$ cat src/rtl/serial_adder_pkg.sv
// Shared definitions for the bit-serial adder: FSM state encoding.
package serial_adder_pkg;

    typedef enum logic [1:0] {
        IDLE = 2'd0,
        RUN  = 2'd1,
        DONE = 2'd2
    } state_t;

endpackage

$ cat src/rtl/fa_module.sv
// One-bit full adder, the bit slice used by the serial adder.
module fa_module (
    input  logic a,
    input  logic b,
    input  logic ci,
    output logic s,
    output logic co
);

    assign s  = a ^ b ^ ci;
    assign co = (a & b) | (ci & (a ^ b));

endmodule

$ cat src/rtl/serial_adder.sv
// Bit-serial adder: one full-adder slice processes one operand bit per clock,
// LSB first, and publishes {cout_o, sum_o} on a single-cycle done_o pulse.
module serial_adder
    import serial_adder_pkg::*;
#(
    parameter int WIDTH = 8
) (
    input  logic             clk,
    input  logic             rst_n,
    input  logic             start_i,
    input  logic [WIDTH-1:0] a_i,
    input  logic [WIDTH-1:0] b_i,
    input  logic             cin_i,
    output logic [WIDTH-1:0] sum_o,
    output logic             cout_o,
    output logic             busy_o,
    output logic             done_o
);

    localparam int CW = $clog2(WIDTH + 1);

    state_t           state;
    state_t           state_nxt;
    logic [WIDTH-1:0] a_sr;
    logic [WIDTH-1:0] b_sr;
    // Holds the sum bits already produced; the final bit is merged in on the last RUN edge.
    logic [WIDTH-2:0] sum_sr;
    logic [WIDTH-1:0] sum_shift;
    logic             carry;
    logic [CW-1:0]    count;
    logic             s_bit;
    logic             c_bit;
    logic             last;

    fa_module u_fa (
        .a  (a_sr[0]),
        .b  (b_sr[0]),
        .ci (carry),
        .s  (s_bit),
        .co (c_bit)
    );

    assign sum_shift = {s_bit, sum_sr};
    assign last      = (count == CW'(WIDTH - 1));
    assign busy_o    = (state != IDLE);
    assign done_o    = (state == DONE);

    always_comb begin
        state_nxt = state;
        unique case (state)
            IDLE:    if (start_i) state_nxt = RUN;
            RUN:     if (last)    state_nxt = DONE;
            DONE:    state_nxt = IDLE;
            default: state_nxt = IDLE;
        endcase
    end

    always_ff @(posedge clk) begin
        if (!rst_n) begin
            state  <= IDLE;
            a_sr   <= '0;
            b_sr   <= '0;
            sum_sr <= '0;
            carry  <= 1'b0;
            count  <= '0;
            sum_o  <= '0;
            cout_o <= 1'b0;
        end else begin
            state <= state_nxt;
            unique case (state)
                IDLE: begin
                    if (start_i) begin
                        a_sr   <= a_i;
                        b_sr   <= b_i;
                        carry  <= cin_i;
                        sum_sr <= '0;
                        count  <= '0;
                    end
                end
                RUN: begin
                    a_sr   <= a_sr >> 1;
                    b_sr   <= b_sr >> 1;
                    sum_sr <= sum_shift[WIDTH-1:1];
                    carry  <= c_bit;
                    count  <= count + CW'(1);
                    // Results are published on the same edge that enters DONE.
                    if (last) begin
                        sum_o  <= sum_shift;
                        cout_o <= c_bit;
                    end
                end
                default: begin
                end
            endcase
        end
    end

endmodule
$ cat config.mk
export PLATFORM = asap7
export DESIGN_NAME = serial_adder
export DESIGN_NICKNAME = d
export VERILOG_FILES = /design/src/rtl/serial_adder_pkg.sv /design/src/rtl/fa_module.sv /design/src/rtl/serial_adder.sv
export SDC_FILE = /design/constraint.sdc
export NUM_CORES = 1
export LEC_CHECK = 0
export ABC_CLOCK_PERIOD_IN_PS = 420
export BUFFER_PORTS_ARGS = -buffer_cell BUFx2_ASAP7_75t_R
export CAP_MARGIN = 20
export CORE_UTILIZATION = 40
export CORNER = WC
export CTS_BUF_LIST = BUFx2_ASAP7_75t_R
export DETAILED_ROUTE_END_ITERATION = 12
export PLACE_DENSITY = 0.71
export REMOVE_ABC_BUFFERS = 1
export SLEW_MARGIN = 10
export SYNTH_ARGS = -nofsm -noshare
export SYNTH_HDL_FRONTEND = slang
export SYNTH_SLANG_ARGS = --single-unit
$ cat constraint.sdc
# times in ps, capacitances in fF
create_clock -name clk -period 420 [get_ports clk]
set_input_delay 21 -clock clk [delete_from_list [all_inputs] [get_ports clk]]
set_output_delay 21 -clock clk [all_outputs]
set_load 2 [all_outputs]
==> summary.md, run 1 <==
| Metric | Value |
|---|---|
| DIE WIDTH | 10.3 µm |
| IO Count | 31 |
| DRC Markers | 0 |
| Share of cells above drive strength 1 | between 40 and 50% |
| Initial DRC count | 18 |
| Area growth, synth to finish | 15.7% |
| GRT Total Usage | around 5% |
| Initial core utilization | 41.2% |
| Critical path data arrival time | 437 ps |
| Unrepaired setup endpoints after global routing | no |
| Crit-path max cell delay | 134 ps |
| Area of the die | 106 µm² |
| Critical R2R Launch | state[1] |
| CP Launch Type | flop |
| Root Driver | BUFx2 |
| Seq/Total Area, Yosys | 41.2% |
| ANT cells | 0 |
| Sum Neg Setup Slack | 0 ps |
| Most frequent cells in the layout | BUFx2, DFFHQNx1, INVx1, NAND2x1, OA21x2 |
| Critical Path Fanout Max | 20 |
| CTS Buf Count | 5 |
| Synthesized area | ~28 µm² |
| Mapped Cells | 200 |
| Post-synthesis register bit count | 39 |
| ANT nets after route | 0 |
| WS Path Type | reg -> reg |
| Max layer used | M5 |
| Global-route wire length before repair | 710 µm |
| Total wire length | roughly 420 µm |
| Post-Syn Area per Cell | approximately 0.14 µm² |
| Buffers on Ports | 30 |
| Overflow left after global routing | 0 |
| DR WL M3 | 190 µm |
| Wl on M2 | 179 µm |
| Relative slew slack | 58.7% |
| HPWL after DPL | 295 µm |
| Pwr/cell area | 4980 mW/mm² |
| Most common cell after layout, fill and taps aside | BUFx2 |
| WHS Path Cells | 4 |
| HP Class | in -> reg |
| Fin area | 31.9 µm² |
| Slew Limit Fails | 0 |
| CP top delay family | flip-flops |
| Status | finished clean |
| Final period util | 90.7% |
| Clock Skew | 9.06 ps |
| CTS sink count | 39 |
| Row count | 30 |
| Via count | 1770 |
| Synth unique cells | 19 |
| Total iterations of the first detailed-routing run | 2 |
| Via count of the first global-routing pass | 1700 |
| Static leakage | 362 nW |
| Core Util, Final | ~48% |
| Switching share of power | a little over a quarter |
| Pin count of the biggest net entering global routing | 25 |
| Placed insts | 272 |
| Fin cells | just over 300 |
| Reg2reg end | sum_o[6] |
| Sequential power share | around 59% |
| # resized after CTS | 0 |
| CP required | 477 ps |
| Worst Reg-to-Reg Cells | 5 |
| YS warnings | 1 |
| F_max | 2.63 GHz |
| Combinational share of power | 16.3% |
| H-Tree Depth | 2 |
| Clk slew on worst S/H paths | 55 ps |
| CTS Buffer Depth | 2 |
| Min-delay src | b_i[4] |
| Core Region | about 67 µm² |
| Slew @ Worst Pin | 132 ps |
| Layout net count | 265 |
| Internal Power | ~0.12 mW |
| Net Switching | 0.0416 mW |
| GPL Wtd Cong | 0.491 |
| Worst Hold End | b_sr[4] |
| VDD IR-drop max | 0.00133 V |
| WL/cell | around 1.4 µm |
| Routed vias/inst | roughly 5.8 |
| Setup Viol. Count Final | 0 |
| Wire length on M4 | 26 µm |
| Final hold vios | 0 |
| Worst path buffer plus inverter count | 2 |
| Postcts setup bufs | 0 |
| Post-layout min period | between 300 and 400 ps |
| Crit. End Element | flop |
| CP Cell Sequence | INVx1, OR4x1, BUFx3, NAND2x1, OA211x2 |
| Die Ht | 10.3 µm |
| FF-to-FF setup slack | 39 ps |
| Clock Latency Late Sink | about 80 ps |
| WP depth | 5 |
| Clock Power Share | 25.1% |
| Crit-path slowest cell | DFFHQNx1 |
| CTS tree | done |
| Dpl cell area | 29.5 µm² |
| Max-cap violation count | 0 |
==> power groups by stage <==
stage	logic (mW)	registers (mW)	clock network, mW
after floorplan	0.0164	0.0968	0
after global placement	0.0229	0.0968	0
after detailed placement	0.0231	0.0968	0
after CTS	0.0255	0.0931	0.0410
after global routing	0.0274	0.0934	0.0434
final	0.0259	0.0931	0.0400
==> stage by stage <==
step,setup WS [ps],total power [mW],hold WS (ps)
floorplan,-64.7,0.113,23.9
global placement,54.1,0.120,70.4
detailed placement,50.8,0.120,70.2
CTS,37.9,0.160,0.222
global route,24.5,0.164,0.0895
finish,39.2,0.159,3.82
==> how the worst max path moves through the flow <==
stage / from / slack [ps] / endpoint
floorplan: state[0] / -65 / a_sr[0]
global placement: count[0] / 54 / cout_o
detailed placement: state[1] / 51 / sum_o[0]
CTS: state[1] / 38 / sum_o[0]
global route: state[1] / 25 / sum_o[6]
finish: state[1] / 39 / sum_o[6]
==> cells in the mapped netlist (all sizes together) <==
| library cell | instances | area [µm²] |
|---|---|---|
| BUF | 26 | 2.73 |
| OA21 | 19 | 1.94 |
| OA211 | 11 | 1.28 |
| AO21 | 2 | 0.175 |
| OAI21 | 1 | 0.117 |
| DFFHQN | 39 | 11.4 |
| AND4 | 2 | 0.204 |
| AOI221 | 16 | 3.27 |
| NOR2 | 5 | 0.437 |
| NAND2 | 26 | 2.27 |
| AND3 | 2 | 0.175 |
| INV | 28 | 1.22 |
| OR4 | 2 | 0.204 |
| AND2 | 8 | 0.700 |
| AO32 | 8 | 0.933 |
| FA | 1 | 0.204 |
| OR3 | 4 | 0.350 |
==> worst register-to-register path, stage by stage (launching register included) <==
cell	delay, ps
DFFHQNx1	134
INVx1	41
OR4x1	58
BUFx3	55
NAND2x1	31
OA211x2	41
==> layout make-up <==
type                       count  area, µm²
clock buffer                   7      0.510
clock inverter                 1     0.0583
fill                         349       35.0
inverter                      28       1.22
multi-input combinational    107       12.3
sequential                    39       11.4
tap                           60       1.75
timing repair buffer          63       4.74
==> layer usage <==
metal	global-route usage [%]	vias to the layer above
M7	0	-
M3	8.82	74
M1	-	761
M6	0	0
M5	2.80	0
M2	11.3	915
M4	1.61	20
==> kinds of logic (layout without fill, tap and decap cells) <==
kind of cell / Yosys count / in the layout / synth area share, %
and+or+nand+nor: 49 / 49 / 15.8
DFF: 39 / 39 / 41.2
adders and majority gates: 1 / 1 / 0.740
buffers and inverters: 54 / 99 / 14.3
AOI/OAI and AO/OA: 57 / 57 / 28.0
==> registers in the layout (all words and copies together), names as in the netlist <==
| name | cells |
|---|---|
| sum_o | 8 |
| count | 4 |
| a_sr | 8 |
| carry | 1 |
| b_sr | 8 |
| cout_o | 1 |
| sum_sr | 7 |
| state | 2 |
==> what timing repair did <==
action	in CTS	in global routing
endpoints found under the hold margin	18	5
hold buffers	20	5
setup endpoints to repair	0	0
Note: power is estimated with default switching activity, not from simulation.
==> inputs of run 2 (changes only) <==
Settings changed: CORE_MARGIN from default to 2, CORE_UTILIZATION 40 to 25, PLACE_DENSITY 0.71 to 0.53.
==> run 2 against run 1 <==
  * Global-route usage decreased by 2.2 points
  * Largest power group unchanged
  * Non-clock buffer count is 5 lower
  * Power barely moved
  * Count of clock-buffer cells in the layout stayed put
  * Critical endpoint is now sum_o[0]
  * Final cell count up 3.6%
  * Sequential share of layout area hardly changed
  * First-iteration DRC count rose to 3.1 times the previous value
  * Die area is 98% higher
==> summary.md, run 2 (same netlist as run 1, synthesis figures left out) <==
| Metric | Value |
|---|---|
| Share of cells above drive strength 1 | 43.3% |
| CTS Buffer Depth | 2 |
| DR WL M3 | 209 µm |
| Final Total Pwr | 0.159 mW |
| WHS | 3.73 ps |
| Area of the die | 210 µm² |
| Crit. End Element | flop |
| Switching share of power | roughly a quarter |
| Final hold vios | 0 |
| Combinational share of power | 15.7% |
| Dpl cell area | between 20 and 30 µm² |
| Worst Reg-to-Reg Cells | 5 |
| Unrepaired setup endpoints after global routing | no |
| Wl on M2 | 214 µm |
| CP Cell Sequence | OR3x1, OR4x1, BUFx3, NAND2x1, OA211x2 |
| HPWL after DPL | 339 µm |
| Clock Skew | 6.42 ps |
| Total iterations of the first detailed-routing run | 2 |
| Relative slew slack | 53.0% |
| Clock Power Share | 25.8% |
| Crit-path slowest cell | DFFHQNx1 |
| Net Switching | ~0.043 mW |
| Wire length on M4 | ~48 µm |
| Filler cell count | 501 |
| Post-layout min period | 379 ps |
| Pwr/cell area | approximately 5000 mW/mm² |
| WL/cell | between 1.5 and 2 µm |
| Layout net count | 260 |
| Setup Viol. Count Final | 0 |
| Fin area | 31.9 µm² |
| Root Driver | BUFx2 |
| Most common cell after layout, fill and taps aside | BUFx2 |
| Critical R2R Launch | count[0] |
| Sequential power share | around three fifths |
| HP Class | in -> reg |
| ANT nets after route | 0 |
| Max layer used | M5 |
| Critical path data arrival time | about 440 ps |
| FF-to-FF setup slack | 41 ps |
| Final period util | 90.2% |
| Max-cap violation count | 0 |
| CTS sink count | 39 |
| Via count of the first global-routing pass | 1655 |
| Core Util, Final | 29.9% |
| CTS Buf Count | 5 |
| CP Launch Type | flop |
| Pin count of the biggest net entering global routing | 25 |
| Initial DRC count | 56 |
| Slew @ Worst Pin | 150 ps |
| Area growth, synth to finish | 15.8% |
| Critical Path Fanout Max | 20 |
| Status | finished clean |
| Clock Latency Late Sink | slightly below 80 ps |
| H-Tree Depth | 2 |
| Slew Limit Fails | 0 |
| ANT cells | 0 |
| Postcts setup bufs | 0 |
| Global-route wire length before repair | approximately 800 µm |
| Via count | 1769 |
| Overflow left after global routing | 0 |
| Routed vias/inst | ~5.6 |
| Top Registers | a_sr x8, b_sr x8, sum_o x8 |
| WS Path Type | reg -> reg |
| Internal Power | roughly 0.12 mW |
| Core Region | 107 µm² |
| CP required | 478 ps |
| Row count | 38 |
| Worst Setup SP | count[0] |
| Capture point of the critical path | sum_o[0] |
| Total wire length | 485 µm |
| Static leakage | 355 nW |
| GRT Total Usage | 2.80% |
| GPL Wtd Cong | 0.512 |
| Initial core utilization | 25.8% |
| VDD IR-drop max | 0.00144 V |
| Reg2reg end | sum_o[0] |
| Crit-path max cell delay | approximately 110 ps |
| Buffers on Ports | 30 |
| F_max | about 2.6 GHz |
| CTS tree | done |
| Most frequent cells in the layout | BUFx2, DFFHQNx1, INVx1, NAND2x1, OA21x2 |
| Die Ht | 14.5 µm |
| DIE WIDTH | 14.5 µm |
| Clk slew on worst S/H paths | 55 ps |
| DRC Markers | 0 |
| IO Count | 31 |
[run 2: worst min-delay path by stage]
stage,startpoint,endpoint,slack [ps],cells after the start
floorplan,rst_n,state[0],24,1
global placement,a_i[3],a_sr[3],70,3
detailed placement,a_i[1],a_sr[1],71,3
CTS,a_i[2],a_sr[2],3,4
global route,b_i[3],b_sr[3],0.7,4
finish,cin_i,carry,4,4
[run 2: power by group through the flow]
stage	sequential (mW)	combinational, mW	clock, mW
global placement	0.0967	0.0229	0
finish	0.0931	0.0251	0.0410
floorplan	0.0968	0.0164	0
global route	0.0933	0.0269	0.0442
detailed placement	0.0967	0.0229	0
CTS	0.0931	0.0253	0.0417
[run 2: layer usage]
metal	global-route usage, %	vias up
M1	-	751
M2	6.64	942
M3	4.65	66
M4	1.74	10
M5	0.783	0
M6	0	0
M7	0	-
[run 2: through the flow]
stage          cells  setup TNS [ps]  setup slack [ps]
3_3_place_gp     288               0              58.6
5_1_grt          316               0              25.8
6_report         316               0              41.0
4_1_cts          315               0              45.2
2_1_floorplan    174           -1282             -64.7
3_5_place_dp     288               0              53.0
[run 2: repair_timing]
| item | 4_1_cts | 5_1_grt |
|---|---|---|
| hold buffers | 19 | 1 |
| resized for setup | 0 | 0 |
| endpoints found under the hold margin | 19 | 1 |
[run 2: cell type report]
cell class,instances,area (µm²),area share [%]
clock buffer,7,0.510,1.60
tap,76,2.22,6.94
timing repair buffer,58,4.29,13.4
multi-input combinational,107,12.3,38.4
inverter,28,1.22,3.84
clock inverter,1,0.0583,0.183
sequential,39,11.4,35.6
[run 2: critical path, delay by kind of cell, from the launching register on]
family | cells | cell delay [ps]
AND/OR/NAND/NOR | 3 | 149
flip-flops | 1 | 108
buffers and inverters | 1 | 56
AO/OA/AOI/OAI | 1 | 42
==> inputs of run 3 (changes only) <==
Settings changed: ABC_CLOCK_PERIOD_IN_PS 420 to 460.
Clock period 420 ps to 460 ps, I/O delays scaled along.
==> run 3 against run 2 <==
  * Setup slack gained 13 ps
  * Global-route usage rose by 0.055 points
  * Sequential cell count stayed put
  * Critical path type unchanged
==> summary.md, run 3 (same netlist as run 1, synthesis figures left out) <==
| Metric | Value |
|---|---|
| Worst path buffer plus inverter count | 1 |
| Crit-path max cell delay | 109 ps |
| Final hold vios | 0 |
| Overflow left after global routing | 0 |
| Max-cap violation count | 0 |
| GPL Wtd Cong | 0.502 |
| Static leakage | around 350 nW |
| F_max | about 2.5 GHz |
| Critical path data arrival time | 465 ps |
| Clock Skew | between 9 and 10 ps |
| CTS Buf Count | 5 |
| WHS | around 2.5 ps |
| Total wire length | 484 µm |
| WL/cell | 1.53 µm |
| DIE WIDTH | 14.5 µm |
| Core Util, Final | 29.8% |
| Core Region | 107 µm² |
| CP top delay family | simple AND/OR/NAND/NOR gates |
| Slew Limit Fails | 0 |
| Area of the die | around 210 µm² |
| Initial core utilization | roughly 26% |
| DRC Markers | 0 |
| Buffers on Ports | 30 |
| Pwr/cell area | 4540 mW/mm² |
| VDD IR-drop max | ~0.0017 V |
| HPWL after DPL | 329 µm |
| CTS sink count | 39 |
| Top Registers | a_sr x8, b_sr x8, sum_o x8 |
| Crit-path slowest cell | DFFHQNx1 |
| Via count | 1750 |
| Area growth, synth to finish | 15.6% |
| CP required | 519 ps |
| H-Tree Depth | 2 |
| Setup Viol. Count Final | 0 |
| Layout net count | 260 |
| # resized after CTS | 0 |
| Unrepaired setup endpoints after global routing | no |
| IO Count | 31 |
| Routed vias/inst | 5.54 |
| Crit. End Element | flop |
| Dpl cell area | 29.8 µm² |
| Fin area | 31.9 µm² |
| Postcts setup bufs | 0 |
| CTS tree | done |
| Row count | 38 |
| Final period util | 88.2% |
| Status | finished clean |
| Total iterations of the first detailed-routing run | 2 |
| Pin count of the biggest net entering global routing | 31 |
| Clk slew on worst S/H paths | around 60 ps |
| Relative slew slack | approximately 57% |
| Final Total Pwr | 0.145 mW |
| ANT cells | 0 |
| Critical Path Fanout Max | 20 |
| Clock Latency Late Sink | 81 ps |
| Most frequent cells in the layout | BUFx2, DFFHQNx1, INVx1, NAND2x1, OA21x2 |
| Root Driver | BUFx2 |
| HP Class | in -> reg |
| Post-layout min period | a little over 400 ps |
| Via count of the first global-routing pass | 1677 |
| Die Ht | 14.5 µm |
| Initial DRC count | 42 |
| CP Launch Type | flop |
| GRT Total Usage | 2.85% |
| Post-CTS Hold Fix Bufs | 18 |
| Global-route wire length before repair | 801 µm |
| Share of cells above drive strength 1 | 43.3% |
| CP Cell Sequence | OR3x1, OR4x1, BUFx2, NAND2x1, OA211x2 |
| Most common cell after layout, fill and taps aside | BUFx2 |
| CTS Buffer Depth | 2 |
| WS Path Type | reg -> reg |
| Sum Neg Setup Slack | 0 ps |
| Slew @ Worst Pin | 138 ps |
| ANT nets after route | 0 |
-- run 3: cell count changes in the layout (fill, tap and decap cells not counted) --
| cell | change |
|---|---|
| BUFx3 | -2 |
| INVx2 | +1 |
| INVx3 | +1 |
-- run 3: worst paths after layout --
path / cells past startpoint / slack (ps) / end / from
worst max-delay path: 5 / 54 / sum_o[5] / count[0]
worst min-delay path: 4 / 2 / b_sr[5] / b_i[5]
worst max register to register: 5 / 54 / sum_o[5] / count[0]
worst min register to register: 1 / 89 / b_sr[4] / b_sr[4]
-- run 3: per-stage QoR --
step	setup slack, ps	cells
final	54.3	316
after global routing	38.2	316
after CTS	54.5	313
after detailed placement	68.1	287
after global placement	70.1	287
after floorplan	-24.7	174
-- run 3: layer usage --
metal | vias up | wire length [µm] | part of all wire, % | global-route usage, %
M1 | 751 | - | - | -
M5 | 0 | 14 | 2.9 | 0.975
M3 | 58 | 197 | 41 | 4.70
M4 | 18 | 47 | 9.7 | 1.74
M7 | - | 0 | 0 | 0
M6 | 0 | 0 | 0 | 0
M2 | 923 | 226 | 47 | 6.68
-- run 3: report_power, final --
part	internal [mW]	switching, mW
Combinational	0.0110	0.0116
Sequential	0.0827	0.00227
Clock	0.0104	0.0265
-- run 3: layout make-up --
class | count | area, µm²
flip-flops and latches | 39 | 11.4
inverters | 28 | 1.22
well taps | 76 | 2.22
multi-input cells | 107 | 12.3
clock inverters | 3 | 0.190
repair buffers | 58 | 4.26
fillers | 504 | 75.0
clock buffers | 5 | 0.365
-- run 3: worst reg2reg max path, stage by stage (launching register included) --
cell      delay, ps
DFFHQNx1        109
OR3x1            64
OR4x1            62
BUFx2            69
NAND2x1          38
OA211x2          43
